This design was run with modified .lib files in place of the original ASAP7 PDK's. Gate delays, capacitances and power were changed (see the excerpt below), so these are not the results of the original ASAP7. The PDK's .lef, .gds and wire RC files are unchanged.

**config.mk**
```make
export PLATFORM = asap7
export DESIGN_NAME = counter_sweep_ctrl
export DESIGN_NICKNAME = d
export VERILOG_FILES = /design/src/rtl/counter_pkg.sv /design/src/rtl/tick_prescaler.sv /design/src/rtl/counter_sweep_ctrl.sv
export SDC_FILE = /design/constraint.sdc
export NUM_CORES = 1
export LEC_CHECK = 0
export BC_NLDM_LIB_FILES = /design/modified/asap7sc7p5t_AO_RVT_FF_nldm_211120.lib /design/modified/asap7sc7p5t_INVBUF_RVT_FF_nldm_220122.lib /design/modified/asap7sc7p5t_OA_RVT_FF_nldm_211120.lib /design/modified/asap7sc7p5t_SIMPLE_RVT_FF_nldm_211120.lib /design/modified/asap7sc7p5t_SEQ_RVT_FF_nldm_220123.lib
export BUFFER_PORTS_ARGS = -buffer_cell BUFx2_ASAP7_75t_R
export CAP_MARGIN = 15
export CORE_UTILIZATION = 61
export CORNER = BC
export CTS_BUF_LIST = BUFx8_ASAP7_75t_R
export CTS_CLUSTER_DIAMETER = 25
export CTS_CLUSTER_SIZE = 16
export DETAILED_ROUTE_END_ITERATION = 16
export PLACE_DENSITY = 0.9
export REMOVE_ABC_BUFFERS = 1
export SLEW_MARGIN = 20
export SYNTH_ARGS = -nofsm -noshare
export SYNTH_HDL_FRONTEND = slang
export SYNTH_SLANG_ARGS = --single-unit
```
**constraint.sdc**
```tcl
# times in ps, capacitances in fF
create_clock -name clk -period 400 [get_ports clk]
set_input_delay 20 -clock clk [delete_from_list [all_inputs] [get_ports clk]]
set_output_delay 20 -clock clk [all_outputs]
set_load 1 [all_outputs]
```
**src/rtl/counter_pkg.sv**
```systemverilog
// rtl/counter_pkg.sv - shared state encoding and direction constants for the counter sweep sequencer
package counter_pkg;

  typedef enum logic [2:0] {
    IDLE,
    LOAD,
    UP,
    DOWN,
    HOLD,
    DONE
  } sweep_state_e;

  localparam logic DIR_UP   = 1'b1;
  localparam logic DIR_DOWN = 1'b0;

endpackage

```
**src/rtl/tick_prescaler.sv**
```systemverilog
// rtl/tick_prescaler.sv - clock divider producing one tick every div clocks (div of 0 acts as 1)
module tick_prescaler #(
  parameter int DIV_W = 8
) (
  input  logic             clk,
  input  logic             rst,
  input  logic             clear,
  input  logic [DIV_W-1:0] div,
  output logic             tick
);

  logic [DIV_W-1:0] cnt;
  logic [DIV_W-1:0] last;

  assign last = (div == '0) ? '0 : div - DIV_W'(1);
  assign tick = !clear && (cnt == last);

  always_ff @(posedge clk or negedge rst) begin
    if (!rst) begin
      cnt <= '0;
    end else if (clear || tick) begin
      cnt <= '0;
    end else begin
      cnt <= cnt + DIV_W'(1);
    end
  end

endmodule

```
**src/rtl/counter_sweep_ctrl.sv**
```systemverilog
// rtl/counter_sweep_ctrl.sv - presets the counter and ramps it lo->hi->lo for N sweeps or until abort
// Endpoint dwell of HOLD_CYC ticks is enabled by defining SWEEP_HOLD_EN.
module counter_sweep_ctrl
  import counter_pkg::*;
#(
  parameter int WIDTH    = 8,
  parameter int DIV_W    = 8,
  parameter int SWEEP_W  = 8,
  parameter int HOLD_CYC = 4
) (
  input  logic               clk,
  input  logic               rst,
  input  logic               start,
  input  logic               abort,
  input  logic [WIDTH-1:0]   lo_lim,
  input  logic [WIDTH-1:0]   hi_lim,
  input  logic [DIV_W-1:0]   div,
  input  logic [SWEEP_W-1:0] sweeps,
  output logic               cnt_preset,
  output logic [WIDTH-1:0]   cnt_load,
  output logic               cnt_en,
  output logic               cnt_dir,
  output logic [WIDTH-1:0]   shadow_count,
  output logic [SWEEP_W-1:0] sweep_idx,
  output logic               busy,
  output logic               done,
  output logic               cfg_err
);

`ifdef SWEEP_HOLD_EN
  localparam logic USE_HOLD = 1'b1;
`else
  localparam logic USE_HOLD = 1'b0;
`endif
  localparam int HOLD_N = (HOLD_CYC < 1) ? 1 : HOLD_CYC;
  localparam int HOLD_W = $clog2(HOLD_N + 1);

  sweep_state_e       state;
  logic [WIDTH-1:0]   lo_q, hi_q, nxt_shadow;
  logic [DIV_W-1:0]   div_q;
  logic [SWEEP_W-1:0] sweeps_q, sweep_inc;
  logic [HOLD_W-1:0]  hold_cnt;
  logic               hold_dir, fin, last_sweep, running, tick;

  assign running    = state inside {LOAD, UP, DOWN, HOLD};
  assign sweep_inc  = sweep_idx + SWEEP_W'(1);
  assign last_sweep = (sweeps_q != '0) && (sweep_inc == sweeps_q);

  tick_prescaler #(.DIV_W(DIV_W)) u_prescaler (
    .clk   (clk),
    .rst   (rst),
    .clear (!running),
    .div   (div_q),
    .tick  (tick)
  );

  // Counter value during the next cycle; step decisions look one cycle ahead so the
  // registered cnt_en lands in the tick cycle itself.
  always_comb begin
    nxt_shadow = shadow_count;
    if (cnt_preset) begin
      nxt_shadow = cnt_load;
    end else if (cnt_en) begin
      nxt_shadow = (cnt_dir == DIR_UP) ? shadow_count + WIDTH'(1) : shadow_count - WIDTH'(1);
    end
  end

  always_ff @(posedge clk or negedge rst) begin
    if (!rst) begin
      state        <= IDLE;
      lo_q         <= '0;
      hi_q         <= '0;
      div_q        <= '0;
      sweeps_q     <= '0;
      hold_cnt     <= '0;
      hold_dir     <= DIR_UP;
      fin          <= 1'b0;
      cnt_preset   <= 1'b0;
      cnt_load     <= '0;
      cnt_en       <= 1'b0;
      cnt_dir      <= DIR_UP;
      shadow_count <= '0;
      sweep_idx    <= '0;
      busy         <= 1'b0;
      done         <= 1'b0;
      cfg_err      <= 1'b0;
    end else begin
      shadow_count <= nxt_shadow;
      cnt_preset   <= 1'b0;
      cnt_en       <= 1'b0;
      done         <= 1'b0;
      cfg_err      <= 1'b0;
      if (abort) begin
        state <= IDLE;
        busy  <= 1'b0;
        fin   <= 1'b0;
      end else begin
        case (state)
          IDLE: begin
            if (start) begin
              if (lo_lim < hi_lim) begin
                lo_q       <= lo_lim;
                hi_q       <= hi_lim;
                div_q      <= div;
                sweeps_q   <= sweeps;
                cnt_preset <= 1'b1;
                cnt_load   <= lo_lim;
                sweep_idx  <= '0;
                fin        <= 1'b0;
                busy       <= 1'b1;
                state      <= LOAD;
              end else begin
                cfg_err <= 1'b1;
              end
            end
          end
          LOAD, UP: begin
            state <= UP;
            if (tick) begin
              if (nxt_shadow < hi_q) begin
                cnt_en  <= 1'b1;
                cnt_dir <= DIR_UP;
              end else begin
                hold_cnt <= HOLD_W'(1);
                hold_dir <= DIR_DOWN;
                state    <= USE_HOLD ? HOLD : DOWN;
              end
            end
          end
          DOWN: begin
            if (fin) begin
              done  <= 1'b1;
              busy  <= 1'b0;
              state <= DONE;
            end else if (tick) begin
              if (nxt_shadow > lo_q) begin
                cnt_en  <= 1'b1;
                cnt_dir <= DIR_DOWN;
              end else begin
                sweep_idx <= sweep_inc;
                fin       <= last_sweep;
                hold_cnt  <= HOLD_W'(1);
                hold_dir  <= DIR_UP;
                state     <= USE_HOLD ? HOLD : (last_sweep ? DOWN : UP);
              end
            end
          end
          HOLD: begin
            if (hold_cnt >= HOLD_W'(HOLD_N)) begin
              if (fin) begin
                done  <= 1'b1;
                busy  <= 1'b0;
                state <= DONE;
              end else if (tick) begin
                cnt_en  <= 1'b1;
                cnt_dir <= hold_dir;
                state   <= (hold_dir == DIR_UP) ? UP : DOWN;
              end
            end else if (tick) begin
              hold_cnt <= hold_cnt + HOLD_W'(1);
            end
          end
          DONE:    state <= IDLE;
          default: state <= IDLE;
        endcase
      end
    end
  end

endmodule

```
**asap7_excerpts/config.mk**
```make
# From asap7/config.mk (excerpt)
# A value set with ?= is a default, which the design's own settings replace.
export DONT_USE_CELLS          = *x1p*_ASAP7* *xp*_ASAP7*
export DONT_USE_CELLS          += SDF* ICG*
export IO_PLACER_H             ?= M4
export IO_PLACER_V             ?= M5
export MIN_ROUTING_LAYER       ?= M2
export MIN_CLK_ROUTING_LAYER   ?= M4
export MAX_ROUTING_LAYER       ?= M7
```
**asap7_excerpts/tech.lef**
```lef
# From asap7/lef/asap7_tech_1x_201209.lef (excerpt)
LAYER M1
  TYPE ROUTING ;
  DIRECTION VERTICAL ;
  PITCH 0.036 ;
  WIDTH 0.018 ;
END M1
LAYER M2
  TYPE ROUTING ;
  DIRECTION HORIZONTAL ;
  WIDTH 0.018 ;
  PITCH 0.045 0.036 ;
END M2
LAYER M3
  TYPE ROUTING ;
  DIRECTION VERTICAL ;
  PITCH 0.036 ;
  WIDTH 0.018 ;
END M3
LAYER M4
  TYPE ROUTING ;
  DIRECTION HORIZONTAL ;
  PITCH 0.048 ;
  WIDTH 0.024 ;
END M4
LAYER M5
  TYPE ROUTING ;
  DIRECTION VERTICAL ;
  PITCH 0.048 ;
  WIDTH 0.024 ;
END M5
LAYER M6
  TYPE ROUTING ;
  DIRECTION HORIZONTAL ;
  PITCH 0.064 ;
  WIDTH 0.032 ;
END M6
LAYER M7
  TYPE ROUTING ;
  DIRECTION VERTICAL ;
  PITCH 0.064 ;
  WIDTH 0.032 ;
  TYPE ROUTING ;
  DIRECTION VERTICAL ;
END M7
# From asap7/lef/asap7sc7p5t_28_R_1x_220121a.lef (excerpt)
SITE asap7sc7p5t
  CLASS CORE ;
  SIZE 0.054 BY 0.270 ;
END asap7sc7p5t
```
**asap7_excerpts/setRC.tcl**
```tcl
# From asap7/setRC.tcl (excerpt)
# Resistance in kohm and capacitance in fF, per um of wire. Final timing uses extracted values instead.
set_layer_rc -layer M2 -resistance 4.62311E-02 -capacitance 1.84542E-01
set_layer_rc -layer M3 -resistance 3.63251E-02 -capacitance 1.53955E-01
set_layer_rc -layer M4 -resistance 2.03083E-02 -capacitance 1.89434E-01
set_layer_rc -layer M5 -resistance 1.93005E-02 -capacitance 1.71593E-01
set_layer_rc -layer M6 -resistance 1.18619E-02 -capacitance 1.76146E-01
set_layer_rc -layer M7 -resistance 1.25311E-02 -capacitance 1.47030E-01
set_wire_rc -signal -resistance 3.23151E-02 -capacitance 1.73323E-01
set_wire_rc -clock -resistance 5.13971E-02 -capacitance 1.44549E-01
```
**asap7_excerpts/modified/cells.lib**
```liberty
/* Modified .lib (not the original ASAP7 values) */
/* An excerpt, not the whole library; the values are the modified ones that the flow read. Cells:
   for some kinds of gate, the type with the most total area after synthesis (run 1). Some cells of
   the worst setup path after layout (run 1) are included. Delay tables are given for some arcs of
   that path, cut to the rows and columns near its slews and loads. Further tables are examples,
   with their first few index points only. Units and nominal conditions, the same in each file, are
   given once. Other cells, attributes and tables are omitted. */
/* /design/modified/asap7sc7p5t_AO_RVT_FF_nldm_211120.lib (modified) */
library (asap7sc7p5t_AO_RVT_FF_nldm_211120) {
  delay_model : table_lookup;
  capacitive_load_unit (1,ff);
  leakage_power_unit : "1pW";
  time_unit : "1ps";
  voltage_unit : "1V";
  nom_voltage : 0.77;
  lu_table_template (delay_template_7x7_x1) {
    variable_1 : input_net_transition;
    variable_2 : total_output_net_capacitance;
  }
  power_lut_template (power_template_7x7_x1) {
    variable_1 : input_transition_time;
    variable_2 : total_output_net_capacitance;
  }
  cell (AO21x1_ASAP7_75t_R) {
    area : 0.08748;
    leakage_power () {
      value : 119.742;
    }
    pin (Y) {
      direction : output;
      function : "(A1 * A2) + (B)";
      internal_power () {
        related_pin : "B";
        when : "(!A1 * !A2)";
        rise_power (power_template_7x7_x1) {
          index_1 ("5, 10");
          index_2 ("0.72, 1.44, 2.88");
          values ( \
            "0.103387, 0.108251, 0.112469", \
            "0.0984231, 0.102425, 0.106791" \
          );
        }
      }
    }
    pin (A1) {
      direction : input;
      capacitance : 0.78741;
    }
    pin (A2) {
      direction : input;
      capacitance : 0.8054;
    }
    pin (B) {
      direction : input;
      capacitance : 0.805768;
    }
  }
  cell (AO21x2_ASAP7_75t_R) {
    area : 0.10206;
    pin (Y) {
      direction : output;
      function : "(A1 * A2) + (B)";
      timing () {
        related_pin : "A1";
        timing_sense : positive_unate;
        timing_type : combinational;
        cell_rise (delay_template_7x7_x1) {
          index_1 ("40, 80");
          index_2 ("5.76, 11.52");
          values ( \
            "23.6849, 30.63", \
            "26.9309, 33.9532" \
          );
        }
      }
    }
    pin (A1) {
      direction : input;
      capacitance : 0.786936;
    }
    pin (A2) {
      direction : input;
      capacitance : 0.807159;
    }
    pin (B) {
      direction : input;
      capacitance : 0.80748;
    }
  }
  cell (AOI211x1_ASAP7_75t_R) {
    area : 0.17496;
    pin (Y) {
      direction : output;
      function : "(!A1 * !B * !C) + (!A2 * !B * !C)";
      timing () {
        related_pin : "A2";
        timing_sense : negative_unate;
        timing_type : combinational;
        cell_fall (delay_template_7x7_x1) {
          index_1 ("40, 80, 160");
          index_2 ("1.44, 2.88");
          values ( \
            "21.1396, 27.011", \
            "27.2909, 34.7293", \
            "35.7645, 45.423" \
          );
        }
      }
    }
    pin (A1) {
      direction : input;
      capacitance : 1.16303;
    }
    pin (A2) {
      direction : input;
      capacitance : 1.26619;
    }
    pin (B) {
      direction : input;
      capacitance : 1.23834;
    }
    pin (C) {
      direction : input;
      capacitance : 1.34579;
    }
  }
}
/* /design/modified/asap7sc7p5t_INVBUF_RVT_FF_nldm_220122.lib (modified) */
library (asap7sc7p5t_INVBUF_RVT_FF_nldm_211120) {
  lu_table_template (delay_template_7x7_x1) {
    variable_1 : input_net_transition;
    variable_2 : total_output_net_capacitance;
  }
  cell (BUFx2_ASAP7_75t_R) {
    area : 0.0729;
    leakage_power () {
      value : 107.853;
    }
    pin (Y) {
      direction : output;
      function : "A";
      timing () {
        related_pin : "A";
        timing_sense : positive_unate;
        timing_type : combinational;
        cell_rise (delay_template_7x7_x1) {
          index_1 ("5, 10, 20");
          index_2 ("1.44, 2.88, 5.76");
          values ( \
            "7.18648, 8.48165, 10.7783", \
            "8.05, 9.34186, 11.6399", \
            "9.58031, 10.8641, 13.1563" \
          );
        }
      }
    }
    pin (A) {
      direction : input;
      capacitance : 0.640517;
    }
  }
  cell (INVx1_ASAP7_75t_R) {
    area : 0.04374;
    leakage_power () {
      value : 35.8778;
    }
    pin (Y) {
      direction : output;
      function : "!A";
      timing () {
        related_pin : "A";
        timing_sense : negative_unate;
        timing_type : combinational;
        cell_rise (delay_template_7x7_x1) {
          index_1 ("5, 10");
          index_2 ("0.72, 1.44, 2.88");
          values ( \
            "3.14032, 4.33438, 6.67255", \
            "4.03397, 5.35117, 7.6788" \
          );
        }
      }
    }
    pin (A) {
      direction : input;
      capacitance : 0.868319;
    }
  }
}
/* /design/modified/asap7sc7p5t_OA_RVT_FF_nldm_211120.lib (modified) */
library (asap7sc7p5t_OA_RVT_FF_nldm_211120) {
  lu_table_template (delay_template_7x7_x1) {
    variable_1 : input_net_transition;
    variable_2 : total_output_net_capacitance;
  }
  cell (OA21x2_ASAP7_75t_R) {
    area : 0.10206;
    leakage_power () {
      value : 150.359;
    }
    pin (Y) {
      direction : output;
      function : "(A1 * B) + (A2 * B)";
      timing () {
        related_pin : "A2";
        timing_sense : positive_unate;
        timing_type : combinational;
        cell_rise (delay_template_7x7_x1) {
          index_1 ("5, 10, 20");
          index_2 ("1.44, 2.88");
          values ( \
            "13.6929, 15.9783", \
            "14.9333, 17.2184", \
            "17.3869, 19.6661" \
          );
        }
      }
    }
    pin (A1) {
      direction : input;
      capacitance : 0.575072;
    }
    pin (A2) {
      direction : input;
      capacitance : 0.603096;
    }
    pin (B) {
      direction : input;
      capacitance : 0.591779;
    }
  }
}
/* /design/modified/asap7sc7p5t_SIMPLE_RVT_FF_nldm_211120.lib (modified) */
library (asap7sc7p5t_SIMPLE_RVT_FF_nldm_250407) {
  lu_table_template (delay_template_7x7) {
    variable_1 : input_net_transition;
    variable_2 : total_output_net_capacitance;
  }
  power_lut_template (power_template_7x7) {
    variable_1 : input_transition_time;
    variable_2 : total_output_net_capacitance;
  }
  cell (AND2x2_ASAP7_75t_R) {
    area : 0.08748;
    cell_leakage_power : 127.945;
    leakage_power () {
      value : 127.945;
    }
    pin (Y) {
      direction : output;
      function : "(A * B)";
      timing () {
        related_pin : "B";
        timing_sense : positive_unate;
        timing_type : combinational;
        cell_rise (delay_template_7x7) {
          index_1 ("10, 20");
          index_2 ("1.44, 2.88");
          values ( \
            "16.6477, 19.2482", \
            "19.421, 22.0201" \
          );
        }
      }
    }
    pin (A) {
      direction : input;
      capacitance : 0.492008;
    }
    pin (B) {
      direction : input;
      capacitance : 0.502;
    }
  }
  cell (MAJx2_ASAP7_75t_R) {
    area : 0.13122;
    cell_leakage_power : 142.974;
    leakage_power () {
      value : 142.974;
    }
    pin (Y) {
      direction : output;
      function : "(A * B) + (A * C) + (B * C)";
      timing () {
        related_pin : "A";
        timing_sense : positive_unate;
        timing_type : combinational;
        cell_rise (delay_template_7x7) {
          index_1 ("5, 10");
          index_2 ("1.44, 2.88");
          values ( \
            "12.8943, 14.8892", \
            "14.0149, 16.0068" \
          );
        }
      }
    }
    pin (A) {
      direction : input;
      capacitance : 0.752501;
    }
    pin (B) {
      direction : input;
      capacitance : 1.4258;
    }
    pin (C) {
      direction : input;
      capacitance : 1.22785;
    }
  }
  cell (NAND2x1_ASAP7_75t_R) {
    area : 0.08748;
    cell_leakage_power : 64.9903;
    leakage_power () {
      value : 64.9903;
    }
    pin (Y) {
      direction : output;
      function : "(!A) + (!B)";
      timing () {
        related_pin : "A";
        timing_sense : negative_unate;
        timing_type : combinational;
        cell_rise (delay_template_7x7) {
          index_1 ("5, 10, 20");
          index_2 ("0.72, 1.44, 2.88");
          values ( \
            "5.35091, 6.73247, 9.41802", \
            "6.48185, 7.87166, 10.5755", \
            "8.48307, 10.1367, 12.9472" \
          );
        }
      }
      internal_power () {
        related_pin : "B";
        rise_power (power_template_7x7) {
          index_1 ("5, 10, 20");
          index_2 ("0.72, 1.44");
          values ( \
            "0.269352, 0.294488", \
            "0.245665, 0.267473", \
            "0.237291, 0.250337" \
          );
        }
      }
    }
    pin (A) {
      direction : input;
      capacitance : 0.981872;
    }
    pin (B) {
      direction : input;
      capacitance : 0.9833;
    }
  }
  cell (NOR2x1_ASAP7_75t_R) {
    area : 0.08748;
    cell_leakage_power : 67.4332;
    leakage_power () {
      value : 67.4332;
    }
    pin (Y) {
      direction : output;
      function : "(!A * !B)";
      timing () {
        related_pin : "A";
        timing_sense : negative_unate;
        timing_type : combinational;
        cell_rise (delay_template_7x7) {
          index_1 ("5, 10");
          index_2 ("0.72, 1.44");
          values ( \
            "3.77544, 4.82658", \
            "4.45359, 5.53828" \
          );
        }
      }
    }
    pin (A) {
      direction : input;
      capacitance : 1.12212;
    }
    pin (B) {
      direction : input;
      capacitance : 1.13732;
    }
  }
  cell (OR3x1_ASAP7_75t_R) {
    area : 0.08748;
    cell_leakage_power : 80.8154;
    leakage_power () {
      value : 80.8154;
    }
    pin (Y) {
      direction : output;
      function : "(A) + (B) + (C)";
      timing () {
        related_pin : "A";
        timing_sense : positive_unate;
        timing_type : combinational;
        cell_rise (delay_template_7x7) {
          index_1 ("5, 10");
          index_2 ("0.72, 1.44");
          values ( \
            "7.38929, 8.92891", \
            "8.43023, 9.9718" \
          );
        }
      }
    }
    pin (A) {
      direction : input;
      capacitance : 0.699454;
    }
    pin (B) {
      direction : input;
      capacitance : 0.65611;
    }
    pin (C) {
      direction : input;
      capacitance : 0.691507;
    }
  }
  cell (TIEHIx1_ASAP7_75t_R) {
    area : 0.04374;
    cell_leakage_power : 0.951331;
    leakage_power () {
      value : 0.951331;
    }
    pin (H) {
      direction : output;
      function : "1";
    }
  }
  cell (XNOR2x2_ASAP7_75t_R) {
    area : 0.16038;
    cell_leakage_power : 157.452;
    leakage_power () {
      value : 157.452;
    }
    pin (Y) {
      direction : output;
      function : "(A * B) + (!A * !B)";
      timing () {
        related_pin : "A";
        timing_sense : non_unate;
        timing_type : combinational;
        cell_rise (delay_template_7x7) {
          index_1 ("5, 10");
          index_2 ("1.44, 2.88, 5.76");
          values ( \
            "15.3441, 17.022, 20.0344", \
            "16.1991, 17.881, 20.8903" \
          );
        }
      }
    }
    pin (A) {
      direction : input;
      capacitance : 1.27704;
    }
    pin (B) {
      direction : input;
      capacitance : 1.19692;
    }
  }
}
/* /design/modified/asap7sc7p5t_SEQ_RVT_FF_nldm_220123.lib (modified) */
library (asap7sc7p5t_SEQ_RVT_FF_nldm_220123) {
  lu_table_template (delay_template_7x7) {
    variable_1 : input_net_transition;
    variable_2 : total_output_net_capacitance;
  }
  power_lut_template (passive_power_template_7x1) {
    variable_1 : input_transition_time;
  }
  cell (DFFASRHQNx1_ASAP7_75t_R) {
    area : 0.37908;
    leakage_power () {
      value : 209.738;
    }
    pin (QN) {
      direction : output;
      function : "IQN";
      timing () {
        related_pin : "CLK";
        timing_sense : non_unate;
        timing_type : rising_edge;
        cell_rise (delay_template_7x7) {
          index_1 ("5, 10");
          index_2 ("5.76, 11.52");
          values ( \
            "35.8294, 46.3657", \
            "36.806, 47.366" \
          );
        }
      }
    }
    pin (CLK) {
      direction : input;
      capacitance : 0.543404;
      internal_power () {
        when : "(!D * !RESETN * !SETN * !QN)";
        rise_power (passive_power_template_7x1) {
          index_1 ("5, 10");
          values ( \
            "0.331155, 0.326363" \
          );
        }
      }
    }
    pin (D) {
      direction : input;
      capacitance : 0.673303;
    }
    pin (RESETN) {
      direction : input;
      capacitance : 0.867142;
    }
    pin (SETN) {
      direction : input;
      capacitance : 1.25762;
    }
    ff (IQN,IQNN) {
      clear : "!SETN";
      clocked_on : "CLK";
      next_state : "!D";
      preset : "!RESETN";
    }
  }
}
```
(results with the modified .lib)
---- After elaboration in Yosys (flattened, before gate mapping) ----
Index checks and enable logic that the tools add are counted.
cells by class
  $add $sub $neg .......................... 6
  order comparisons ....................... 4
  equal/unequal tests ..................... 25
  mux-type cells .......................... 83
  bitwise logic cells ..................... 1
  reductions and logical operators ........ 22
operators by type and width
  kind                                                                     count
  8-bit 2-to-1 mux                                                         10
  1-bit 2-to-1 mux                                                         48
  3-bit 2-to-1 mux                                                         16
  8-bit by 1-bit adder with 8-bit output, second input constant            3
  8-bit equality test                                                      2
  8-bit less-than comparator                                               2
  2-bit inequality test, second input constant                             8
  8-bit one-hot mux with 2 select lines                                    1
  8-bit by 1-bit subtractor with 8-bit output, second input constant       2
  7-bit AND reduction                                                      2
  3-bit one-hot mux with 4 select lines                                    1
  2-bit by 1-bit inequality test with 1-bit output, second input constant  5
  10-bit AND reduction                                                     1
  1-bit one-hot mux with 3 select lines                                    3
  3-bit one-hot mux with 3 select lines                                    1
  9-bit AND reduction                                                      1
  8-bit > comparator                                                       1
  8-bit zero test                                                          1
  4-bit by 3-bit inequality test with 1-bit output, second input constant  2
  4-bit AND reduction                                                      2
  4-bit nonzero test                                                       2
  8-bit nonzero test                                                       1
  3-bit by 2-bit equality test with 1-bit output, second input constant    2
  3-bit inequality test, second input constant                             2
  other kinds (17)                                                         22
storage, ports and cells
  flip-flop bits (word level) ............. 70
  input bits .............................. 36
  output and inout port bits .............. 30
  logic and storage cells ................. 158

---- Longest topological paths before layout ----
Gate-level depths: netlist (run 1).
  depth in word-level cells ............... 10
  mapped depth ............................ 16
  gate-level depth less buffers ........... 13

---- Cells and area by module ----
A second synthesis (run 1) with hierarchy kept.
unflattened totals
  cells, all modules ...................... 618
  area, all modules ....................... 80.511 µm²
modules (own cells, without submodules)
  module              instances  cells each  area each (µm²)  seq. area each (µm²)
  counter_sweep_ctrl  1          501         65.187           23.503
  tick_prescaler      1          117         15.324           3.033

---- Worst setup path after synthesis (run 1) ----
OpenSTA, ideal clock, no wires.
  path kind ............................... register -> register
  start point ............................. reg cnt_dir
  end point ............................... reg state[1]
  setup time .............................. 9.2 ps
  arrival time ............................ 268.6 ps
  data required time ...................... 390.8 ps
  setup slack ............................. 122.1 ps
  cell stages (with the launch flop) ...... 15
  buffers on the path ..................... 2
  period minus slack after synthesis ...... 277.9 ps
  cells stage by stage .................... DFFASRHQNx1 > BUFx2 > INVx1 > FAx1 > XOR2x2 > AO211x2 > NAND2x1 > AO32x1 > AOI211x1 > AO32x1 > OA31x2 > BUFx2 > OA31x2 > AND5x1 > OR4x2
on the way
  longest elaborated chain between the ends .. 6
ends and longest elaborated chain
  item                                    line                       text
  start: declaration                      counter_sweep_ctrl.sv:22   output logic cnt_dir,
  start signal: assignment                counter_sweep_ctrl.sv:156  cnt_dir <= hold_dir;
  8-bit 2-to-1 mux                        counter_sweep_ctrl.sv:64   nxt_shadow = (cnt_dir == DIR_UP) ? shadow_count + WIDTH'(1) : shadow_count - WIDTH'(1);
  8-bit 2-to-1 mux                        counter_sweep_ctrl.sv:63   end else if (cnt_en) begin
  8-bit 2-to-1 mux                        counter_sweep_ctrl.sv:61   if (cnt_preset) begin
  8-bit > comparator                      counter_sweep_ctrl.sv:136  if (nxt_shadow > lo_q) begin
  4-bit inequality test (no source line)  -
  6-bit AND reduction (no source line)    -
  end signal: assignment                  counter_sweep_ctrl.sv:126  state <= USE_HOLD ? HOLD : DOWN;
  end signal: assignment                  counter_sweep_ctrl.sv:144  state <= USE_HOLD ? HOLD : (last_sweep ? DOWN : UP);
  end signal: assignment                  counter_sweep_ctrl.sv:157  state <= (hold_dir == DIR_UP) ? UP : DOWN;
  end: declaration                        counter_sweep_ctrl.sv:38   sweep_state_e state;
Every way passes these cells.
A chain may end at the register's enable or synchronous reset.

---- Worst setup path in the final report (run 1) ----
  start point ............................. reg div_q[1]
  end point ............................... reg hold_dir
on the way
  longest elaborated chain between the ends .. 6
  elaborated cells between the ends (all ways) .. 8
  classes of those cells .................. add/sub (1); eq/ne (3); mux (1); reduce/logical (3)
ends and longest elaborated chain
  item                                                                                   line                       text
  start: declaration                                                                     counter_sweep_ctrl.sv:40   logic [DIV_W-1:0] div_q;
  start signal: assignment                                                               counter_sweep_ctrl.sv:104  div_q <= div;
  8-bit by 1-bit subtractor with 8-bit output / 8-bit zero test (equally long branches)  tick_prescaler.sv:15       assign last = (div == '0) ? '0 : div - DIV_W'(1);
  8-bit 2-to-1 mux *                                                                     tick_prescaler.sv:15
  8-bit equality test *                                                                  tick_prescaler.sv:16       assign tick = !clear && (cnt == last);
  1-bit logical AND *                                                                    tick_prescaler.sv:16
  2-bit by 1-bit inequality test with 1-bit output (no source line)                      -
  7-bit AND reduction (no source line) *                                                 -
  end signal: assignment                                                                 counter_sweep_ctrl.sv:76   hold_dir <= DIR_UP;
  end signal: assignment                                                                 counter_sweep_ctrl.sv:125  hold_dir <= DIR_DOWN;
  end signal: assignment                                                                 counter_sweep_ctrl.sv:143  hold_dir <= DIR_UP;
  end: declaration                                                                       counter_sweep_ctrl.sv:43   logic hold_dir, fin, last_sweep, running, tick;
Every way passes the cells marked *; elsewhere a longest branch is shown, timed or not.

---- Use of the excerpt's cells after synthesis (run 1) ----
instances and area
  library cell      count  area (µm²)
  DFFASRHQNx1       70     26.536
  NAND2x1           54     4.724
  AO21x1            49     4.287
  OA21x2            34     3.470
  INVx1             76     3.324
  AND2x2            35     3.062
  XNOR2x2           14     2.245
  BUFx2             27     1.968
  NOR2x1            19     1.662
  OR3x1             17     1.487
  AOI211x1          6      1.050
  MAJx2             3      0.394
  AO21x2            1      0.102
  TIEHIx1           1      0.044
  other types (34)  179    22.570
  total             585    76.924

---- Cell delays on the worst setup path of the routed design (run 1) ----
With extracted wires. A load is pins plus wire; the timer also models wire resistance, so a delay can differ from the table's value at that load.
start of the path
  path kind ............................... register -> register
  launch clock arrival .................... 23.4 ps
arcs
  library cell  arc        transitions   input wire delay (ps)  input transition (ps)  output load (fF)  cell delay (ps)
  DFFASRHQNx1   CLK to QN  rise to rise  0.0                    8.0                    6.44              37.3
  AND4x1        B to Y     rise to rise  0.7                    31.5                   9.70              53.7
  AOI211x1      A2 to Y    rise to fall  0.7                    67.6                   1.51              25.7
  AOI211x1      C to Y     fall to rise  0.1                    29.7                   0.72              12.1
  AND5x1        B to Y     rise to rise  0.1                    16.2                   0.94              30.5
  AND4x2        D to Y     rise to rise  0.1                    13.8                   12.02             45.7
  AO21x2        A1 to Y    rise to rise  2.8                    48.5                   6.04              24.5
  AND3x1        C to Y     rise to rise  0.1                    20.1                   1.81              23.6
  AND2x2        B to Y     rise to rise  0.0                    16.9                   0.68              17.2
  AO32x1        B1 to Y    rise to rise  0.0                    6.9                    0.91              15.7
  OA21x2        A2 to Y    rise to rise  0.1                    10.0                   0.80              13.9
end of the path
  arrival time ............................ 328.4 ps
  data required time ...................... 413.1 ps
  setup slack ............................. 84.7 ps

(results with the modified .lib)
==> results of run 1 <==
synthesized netlist by cell type, drive strengths merged:
master and instances:
AO33 1, BUF 31, XNOR2 15, AND4 14
DFFASRHQN 70, OA21 34, AO32 5, AOI21 8
AO22 2, AO31 3, AO211 4, AND3 35
AOI221 2, AO21 50, NOR3 1, FA 1
OR2 10, TIEHI 1, AND2 35, NAND2 54
OA222 2, OAI21 13, OR4 10, AND5 6
AOI211 6, OAI22 5, AOI22 3, NOR2 19
MAJ 3, OA22 4, OA211 14, OR3 17
INV 77, XOR2 4, OA31 4, OR5 2
NAND3 12, AO221 8
cell type report:
cell class	instances	area [um^2]
multi-input cells	406	44.6
fillers	598	36.6
flip-flops and latches	70	26.5
repair buffers	66	4.83
inverters	77	3.38
tie cells	70	3.06
well taps	82	2.39
clock buffers	12	2.10
clock inverters	4	0.248
per-stage QoR:
step / util [%] / instances / worst slack, ps / power, mW / area [um^2]
after global routing: 70.4 / 787 / 77.4 / 1.84 / 87.1
after detailed placement: 68.5 / 771 / 90.1 / 1.48 / 84.8
final: 70.4 / 787 / 84.7 / 1.79 / 87.1
after floorplan: - / 623 / 106 / 1.31 / 77.6
after CTS: 70.4 / 787 / 86.7 / 1.78 / 87.1
after global placement: 68.5 / 771 / 97.2 / 1.46 / 84.8
worst max-delay path, cell delays in order, from the launching register on:
cell and delay, ps:
DFFASRHQNx1 37, AND4x1 54, AOI211x1 26, AOI211x1 12, AND5x1 31, AND4x2 46
AO21x2 24, AND3x1 24, AND2x2 17, AO32x1 16, OA21x2 14
kinds of logic after synthesis:
kind of cell	count (synthesis)
adders and majority gates	4
xor gates and xnor gates	19
other	1
and+or+nand+nor	215
DFF	70
buffers and inverters	108
AOI/OAI and AO/OA	168
sequential cells by signal (all words and copies together), names as in the netlist, 3 cells and up:
signal,cells
state,3
sweep_idx,8
div_q,8
u_prescaler.cnt,8
lo_q,8
sweeps_q,8
hi_q,8
hold_cnt,3
shadow_count,8
worst paths after layout:
check | end | from | slack, ps | cells after the start
worst max-delay path | hold_dir | div_q[1] | 85 | 10
min in group asynchronous | sweep_idx[0] | rst | 25 | 1
worst min register to register | busy | busy | 27 | 1
max in group asynchronous | cnt_dir | rst | 317 | 1
worst min-delay path | fin | abort | 6 | 2
worst max register to register | hold_dir | div_q[1] | 85 | 10
metal layers:
layer	vias to the layer above	GRT usage, %	wire length, um
M3	409	23.4	799
M6	0	0	0
M5	2	2.73	40
M2	3176	22.1	482
M1	2198	-	-
M4	55	3.46	174
M7	-	0	0
power by group through the flow:
stage          clock [mW]  sequential (mW)  combinational [mW]
5_1_grt             0.311            0.551               0.982
3_5_place_dp            0            0.544               0.936
4_1_cts             0.302            0.542               0.940
3_3_place_gp            0            0.539               0.919
6_report            0.302            0.543               0.944
2_1_floorplan           0            0.523               0.791
==> impl_metrics.csv, run 1 <==
group,metric,value,unit
pwr,p_comb_share,52.8,%
logic_synthesis,synth-compound-area-share,26.2,%
clock_tree,cts_tree,"done",
detailed_routing,drc,0,
pwr,p_sw_share,41.4,%
worst_setup_path,critPathCaptureType,"flop",
detailed_routing,drt_iter0_markers,187,
grt,grt_pass1_vias,5490,
pwr,ir_drop,0.0114,V
detailed_routing,routed_wl,1500,um
logic_synthesis,synthTopCellsByArea,"DFFASRHQNx1 34%, NAND2x1 6.1%, AO21x1 5.6%",
finish,nNetsFinal,737,
logic_synthesis,synth_top_cell_by_area,"DFFASRHQNx1",
sta,hold_viol_final,0,
pwr,power.switching,0.740,mW
worst_hold_path,hp-class,"in2reg",
sta,holdWs,6.47,ps
finish,final_cell_mix,"77 x INVx1, 70 x DFFASRHQNx1, 70 x TIEHIx1, 65 x BUFx2, 54 x NAND2x1",
logic_synthesis,synthSimpleGateAreaFrac,27.0,%
grt,grt_first_pass_wirelength,2490,um
clock_tree,cts.sinks,70,
sta,relSlewSlack,50.0,%
pwr,p_int,1.05,mW
clock_tree,ctsHtreeMaxLevel,3,
floorplan,rows,41,
pwr,powerDensity,20500,nW/um^2
floorplan,core,124,um^2
sta,tns,0,ps
clock_tree,clkTransAtPathRegs,8,ps
logic_synthesis,synthCells,585,
placement,dp_hpwl,1140,um
sta,min_period,315,ps
grt,gr-total-overflow,0,
logic_synthesis,synth-xor-area-share,3.98,%
sta,slew_violations,0,
floorplan,die_w,13.2,um
run,drv_cap,0,
sta,worstMarginPinSlew,160,ps
placement,numPortBuffers,65,
pwr,p_leak,54.3,nW
finish,syn_to_final_growth,13.2,%
worst_setup_path,path_class,"reg2reg",
worst_setup_path,required,413,ps
placement,gp_congestion,0.562,
sta,setup_viol,0,
detailed_routing,via_per_inst,7.42,
floorplan,fp.dieH,13.2,um
finish,drive_gt1_share,31.3,%
worst_setup_path,startpoint_type,"flop",
floorplan,start_util,62.2,%
pwr,power.share.clock,16.9,%
logic_synthesis,synthAdderAreaFrac,0.777,%
floorplan,dieArea,175,um^2
logic_synthesis,avgSynthCellArea,0.131,um^2
detailed_routing,via_count,5840,
sta,fmax,3170,MHz
finish,diodes,0,
detailed_routing,drt_first_pass_iters,4,
grt,grt_max_degree,71,
clock_tree,root_buffer,"BUFx8",
logic_synthesis,ys_types,48,
clock_tree,max-clock-path-buffers,2,
detailed_routing,ant_nets,0,
sta,rsz0062_at_grt,"no",
grt,gr-usage-all-layers,10.6,%
worst_setup_path,cp_max_fo,14,
clock_tree,clk_latency,23,ps
clock_tree,cts_made_buffers,9,
detailed_routing,wl_per_cell,1.90,um
logic_synthesis,yosys_warnings,1,
sta,fin_worst_skew,2.09,ps
logic_synthesis,yosysSeqAreaShare,34.5,%
floorplan,ios,66,
logic_synthesis,ys_seq_elements,70,
worst_setup_path,cp_data_arrival_time,328,ps
clock_tree,cts_resized,0,
outcome,status,"finished, final reports clean",
logic_synthesis,synth_top_area_share,34.5,%
logic_synthesis,synth_comb_area_leader,"simple AND/OR/NAND/NOR gates",
logic_synthesis,syn-cell-area,76.9,um^2
pwr,p_seq_share,30.3,%
finish,layout_commonest_cell,"INVx1",
clock_tree,cts_setup_buffers,0,
sta,period_share,78.8,%
clock_tree,ctsHoldBuffers,0,
Power figures use the tool's default switching activity.
==> run 2: changes to the inputs <==
==> constraint.sdc (replaced) <==
# times in ps, capacitances in fF
create_clock -name clk -period 310 [get_ports clk]
set_input_delay 15.5 -clock clk [delete_from_list [all_inputs] [get_ports clk]]
set_output_delay 15.5 -clock clk [all_outputs]
set_load 1 [all_outputs]
(results with the modified .lib)
==> impl_metrics.csv, run 2 (synthesis gave the netlist of run 1 again) <==
group,metric,value,unit
detailed_routing,drt-m2-wl,490,um
grt,grt_util_m4,3.26,%
grt,grt_busiest_layer,"M2",
finish,fin_util,71.3,%
floorplan,fp.dieH,13.2,um
worst_setup_path,required,323,ps
placement,dp_hpwl,1150,um
clock_tree,clkTransAtPathRegs,8,ps
clock_tree,ctsHtreeMaxLevel,3,
grt,gr-usage-all-layers,10.8,%
clock_tree,max-clock-path-buffers,2,
finish,stdcell_area,88.2,um^2
clock_tree,cts_setup_buffers,0,
clock_tree,cts_tree,"done",
floorplan,ios,66,
finish,diodes,0,
sta,setup_viol,0,
clock_tree,ctsHoldBuffers,0,
floorplan,rows,41,
worst_setup_path,cpPeakStageDelay,43,ps
sta,hold_viol_final,0,
detailed_routing,drc,0,
clock_tree,cts_resized,0,
detailed_routing,via_count,5902,
pwr,powerDensity,26400,nW/um^2
sta,period_share,91.8,%
floorplan,start_util,62.2,%
pwr,ir_drop,0.0167,V
detailed_routing,wl_m3,803,um
outcome,status,"finished, final reports clean",
sta,fin_worst_skew,2.13,ps
sta,relSlewSlack,77.4,%
detailed_routing,routed_wl,1540,um
detailed_routing,drt_first_pass_iters,4,
grt,grt_pass1_vias,5467,
grt,grt_max_degree,71,
placement,numPortBuffers,65,
sta,fmax,3510,MHz
placement,placed_cell_area,85.6,um^2
sta,rsz0062_at_grt,"no",
worst_setup_path,cp_top_family,"simple AND/OR/NAND/NOR gates",
pwr,p_leak,55.6,nW
run,drv_cap,0,
finish,fin_cells,798,
grt,gr-total-overflow,0,
sta,setup_ws,25.5,ps
worst_hold_path,hp-class,"in2reg",
finish,final_cell_mix,"78 x INVx1, 70 x DFFASRHQNx1, 70 x TIEHIx1, 66 x BUFx2, 54 x NAND2x1",
floorplan,die_w,13.2,um
placement,dp_slack,31.5,ps
placement,post-place-cells,780,
sta,slew_violations,0,
placement,gp_congestion,0.562,
grt,grt_first_pass_wirelength,2530,um
detailed_routing,ant_nets,0,
worst_setup_path,path_class,"reg2reg",
worst_setup_path,startpoint_type,"flop",
finish,drive_gt1_share,32.3,%
finish,layout_commonest_cell,"INVx1",
clock_tree,clk_latency,24,ps
detailed_routing,via_per_inst,7.40,
sta,min_period,285,ps
finish,fillCellCount,601,
finish,syn_to_final_growth,14.6,%
sta,tns,0,ps
worst_setup_path,cp_num_buf_inv,0,
sta,worstMarginPinSlew,72.5,ps
detailed_routing,wl_m4,189,um
clock_tree,root_buffer,"BUFx8",
grt,gr-usage-m3,23.1,%
worst_setup_path,worst_path_max_delay_cell,"AND5x2",
detailed_routing,wl_per_cell,1.92,um
finish,nNetsFinal,748,
pwr,finalPower,2.33,mW
clock_tree,cts.sinks,70,
worst_setup_path,cp_max_fo,9,
worst_setup_path,critPathCaptureType,"flop",
grt,m2_usage,23.3,%
floorplan,core,124,um^2
sta,holdWs,2.05,ps
detailed_routing,drt_iter0_markers,196,
floorplan,dieArea,175,um^2
clock_tree,cts_made_buffers,9,
worst_setup_path,cp_data_arrival_time,298,ps
worst_setup_path,path_cells,"AND5x2 -> AND3x1 -> OR3x1 -> AND5x1 -> AND4x2 -> AO21x2 -> AND3x1 -> AND2x2 -> AO32x1 -> OA21x2",
worst_setup_path,crit_top_cell,"AND3x1",
run 2: cell count changes in the layout (fill, tap and decap cells not counted), sizes merged:
cell	change
BUF	+10
INV	+1
run 2: report_power, final:
group | leakage (nW) | internal, mW | switching [mW]
registers | 8.61 | 0.481 | 0.182
logic | 44.7 | 0.656 | 0.641
clock network | 2.26 | 0.232 | 0.138
run 2: cell type report:
class	count	area (um^2)	share of cell area [%]
sequential	70	26.5	30.1
inverter	77	3.38	3.84
tie	70	3.06	3.47
timing repair buffer	77	6.01	6.81
clock buffer	11	1.92	2.18
tap	82	2.39	2.71
clock inverter	5	0.292	0.331
multi-input combinational	406	44.6	50.6
run 2: worst reg2reg max path, stage by stage, from the launching register on:
cell,delay [ps]
DFFASRHQNx1,38
AND5x2,44
AND3x1,22
OR3x1,9
AND5x1,29
AND4x2,37
AO21x2,24
AND3x1,25
AND2x2,18
AO32x1,16
OA21x2,14
run 2: final timing paths:
path,start,endpoint,slack [ps],cells after the start
max,div_q[1],hold_dir,25,10
min,abort,fin,2,2
max reg2reg,div_q[1],hold_dir,25,10
min reg2reg,busy,busy,28,1
max in group asynchronous,rst,hold_dir,256,3
min in group asynchronous,rst,sweep_idx[0],4,2
run 2: routing by layer:
layer | up-vias | part of all wire, %
M7 | - | 0
M6 | 0 | 0
M5 | 0 | 3.4
M4 | 63 | 12
M3 | 470 | 52
M2 | 3149 | 32
M1 | 2220 | -
==> run 3: changes to the inputs <==
--- a/config.mk
+++ b/config.mk
@@ -14,8 +14,10 @@
 export CTS_CLUSTER_DIAMETER = 25
 export CTS_CLUSTER_SIZE = 16
 export DETAILED_ROUTE_END_ITERATION = 16
+export GPL_TIMING_DRIVEN = 0
 export PLACE_DENSITY = 0.9
 export REMOVE_ABC_BUFFERS = 1
+export SKIP_LAST_GASP = 1
 export SLEW_MARGIN = 20
 export SYNTH_ARGS = -nofsm -noshare
 export SYNTH_HDL_FRONTEND = slang
(results with the modified .lib)
==> impl_metrics.csv, run 3 (synthesis gave the netlist of run 1 again) <==
group,metric,value,unit
worst_setup_path,required,323,ps
worst_setup_path,worst_path_max_delay_cell,"DFFASRHQNx1",
pwr,power.share.clock,15.8,%
worst_setup_path,cpPeakStageDelay,48,ps
finish,stdcell_area,88.0,um^2
sta,min_period,305,ps
worst_setup_path,cp-startpoint,"div_q[6]",
pwr,p_seq_share,29.1,%
floorplan,fp.dieH,13.2,um
grt,grt_max_degree,71,
detailed_routing,wl_m4,160,um
grt,grt_pass1_vias,5449,
clock_tree,cts_made_buffers,9,
floorplan,start_util,62.2,%
placement,numPortBuffers,65,
detailed_routing,drt-m2-wl,496,um
grt,gr-usage-all-layers,10.4,%
sta,slew_violations,0,
pwr,power.switching,0.958,mW
finish,nNetsFinal,747,
clock_tree,clk_latency,23,ps
worst_setup_path,path_class,"reg2reg",
sta,hold_viol_final,0,
clock_tree,cts.sinks,70,
clock_tree,cts_tree,"done",
sta,rsz0062_at_grt,"no",
worst_setup_path,cp_data_arrival_time,318,ps
worst_setup_path,crit_top_cell,"AND4x2",
outcome,status,"finished, final reports clean",
clock_tree,root_buffer,"BUFx8",
clock_tree,ctsHtreeMaxLevel,3,
sta,fin_worst_skew,2.07,ps
sta,tns,0,ps
grt,gr-total-overflow,0,
finish,fin_cells,797,
sta,fmax,3280,MHz
clock_tree,clkTransAtPathRegs,7,ps
pwr,p_sw_share,41.0,%
worst_setup_path,cp_top_family,"simple AND/OR/NAND/NOR gates",
worst_setup_path,path_cells,"AND4x2 -> AO22x2 -> XNOR2x1 -> AND5x1 -> AND4x2 -> AO21x2 -> AND3x1 -> AND2x2 -> AO32x1 -> OA21x2",
worst_setup_path,r2r_start,"div_q[6]",
detailed_routing,ant_nets,0,
pwr,p_int,1.38,mW
detailed_routing,via_count,5829,
pwr,finalPower,2.34,mW
pwr,ir_drop,0.0156,V
worst_hold_path,hp-class,"in2reg",
finish,fillCellCount,587,
worst_setup_path,cp_max_fo,14,
worst_setup_path,startpoint_type,"flop",
worst_hold_path,worstHoldStart,"abort",
detailed_routing,drt_iter0_markers,153,
sta,holdWs,2.39,ps
sta,relSlewSlack,50.3,%
clock_tree,ctsHoldBuffers,0,
pwr,p_leak,55.6,nW
finish,diodes,0,
finish,multi_input_area,44.6,um^2
finish,syn_to_final_growth,14.5,%
sta,worstMarginPinSlew,159,ps
detailed_routing,drc,0,
pwr,p_comb_share,55.1,%
placement,placed_cell_area,84.9,um^2
clock_tree,max-clock-path-buffers,2,
detailed_routing,wl_m3,780,um
finish,register_area,26.5,um^2
detailed_routing,drt_first_pass_iters,6,
detailed_routing,routed_wl,1480,um
floorplan,dieArea,175,um^2
run,drv_cap,0,
finish,final_cell_mix,"77 x INVx1, 70 x DFFASRHQNx1, 70 x TIEHIx1, 65 x BUFx2, 54 x NAND2x1",
placement,post-place-cells,771,
worst_setup_path,cp_num_buf_inv,0,
floorplan,rows,41,
detailed_routing,via_per_inst,7.31,
finish,drive_gt1_share,32.4,%
sta,period_share,98.4,%
pwr,powerDensity,26500,nW/um^2
worst_setup_path,critPathCaptureType,"flop",
sta,setup_viol,0,
detailed_routing,wl_per_cell,1.85,um
floorplan,die_w,13.2,um
floorplan,ios,66,
grt,grt_first_pass_wirelength,2450,um
finish,layout_commonest_cell,"INVx1",
placement,gp_congestion,0.552,
floorplan,core,124,um^2
placement,dp_hpwl,1120,um
run 3: changes by cell type in the layout (fill, tap and decap cells not counted), sizes merged:
cell,change
BUF,-1
run 3: cell type report:
type,count,share of cell area [%]
Tie cell,70,3.48
Clock inverter,5,0.331
Inverter,77,3.84
Timing Repair Buffer,76,6.67
Multi-Input combinational cell,406,50.6
Tap cell,82,2.72
Sequential cell,70,30.1
Clock buffer,11,2.19
run 3: timing repair:
action                     CTS  global route
setup buffers                0            10
pin swaps                    0             1
setup endpoints to repair    3             5
gates resized for setup      1             0
run 3: path summary, 6_finish.rpt:
| check | slack (ps) | depth (start not counted) | end |
|---|---|---|---|
| worst min-delay path | 2 | 2 | fin |
| worst max-delay path | 5 | 10 | hold_dir |
| max in group asynchronous | 235 | 1 | cnt_dir |
| min in group asynchronous | 17 | 1 | sweep_idx[2] |
| worst min register to register | 26 | 1 | busy |
| worst max register to register | 5 | 10 | hold_dir |
run 3: power groups by stage:
stage / Sequential (mW) / Clock (mW) / Combinational [mW]
floorplan: 0.675 / 0 / 1.02
global placement: 0.695 / 0 / 1.19
detailed placement: 0.702 / 0 / 1.21
CTS: 0.698 / 0.372 / 1.22
global route: 0.690 / 0.384 / 1.34
finish: 0.679 / 0.369 / 1.29
run 3: per-layer routing:
| layer | vias to the layer above | GRT usage, % | share of wire (%) |
|---|---|---|---|
| M1 | 2217 | - | - |
| M2 | 3167 | 22.2 | 34 |
| M3 | 393 | 22.6 | 53 |
| M4 | 52 | 3.46 | 11 |
| M5 | 0 | 2.82 | 2.6 |
| M6 | 0 | 0 | 0 |
| M7 | - | 0 | 0 |
run 3: metrics by stage:
| step | utilization (%) | worst slack [ps] |
|---|---|---|
| finish | 71.2 | 5.09 |
| detailed placement | 68.6 | -1.17 |
| floorplan | - | 16.1 |
| CTS | 70.4 | 5.13 |
| global route | 71.2 | 0.566 |
| global placement | 68.4 | 3.08 |
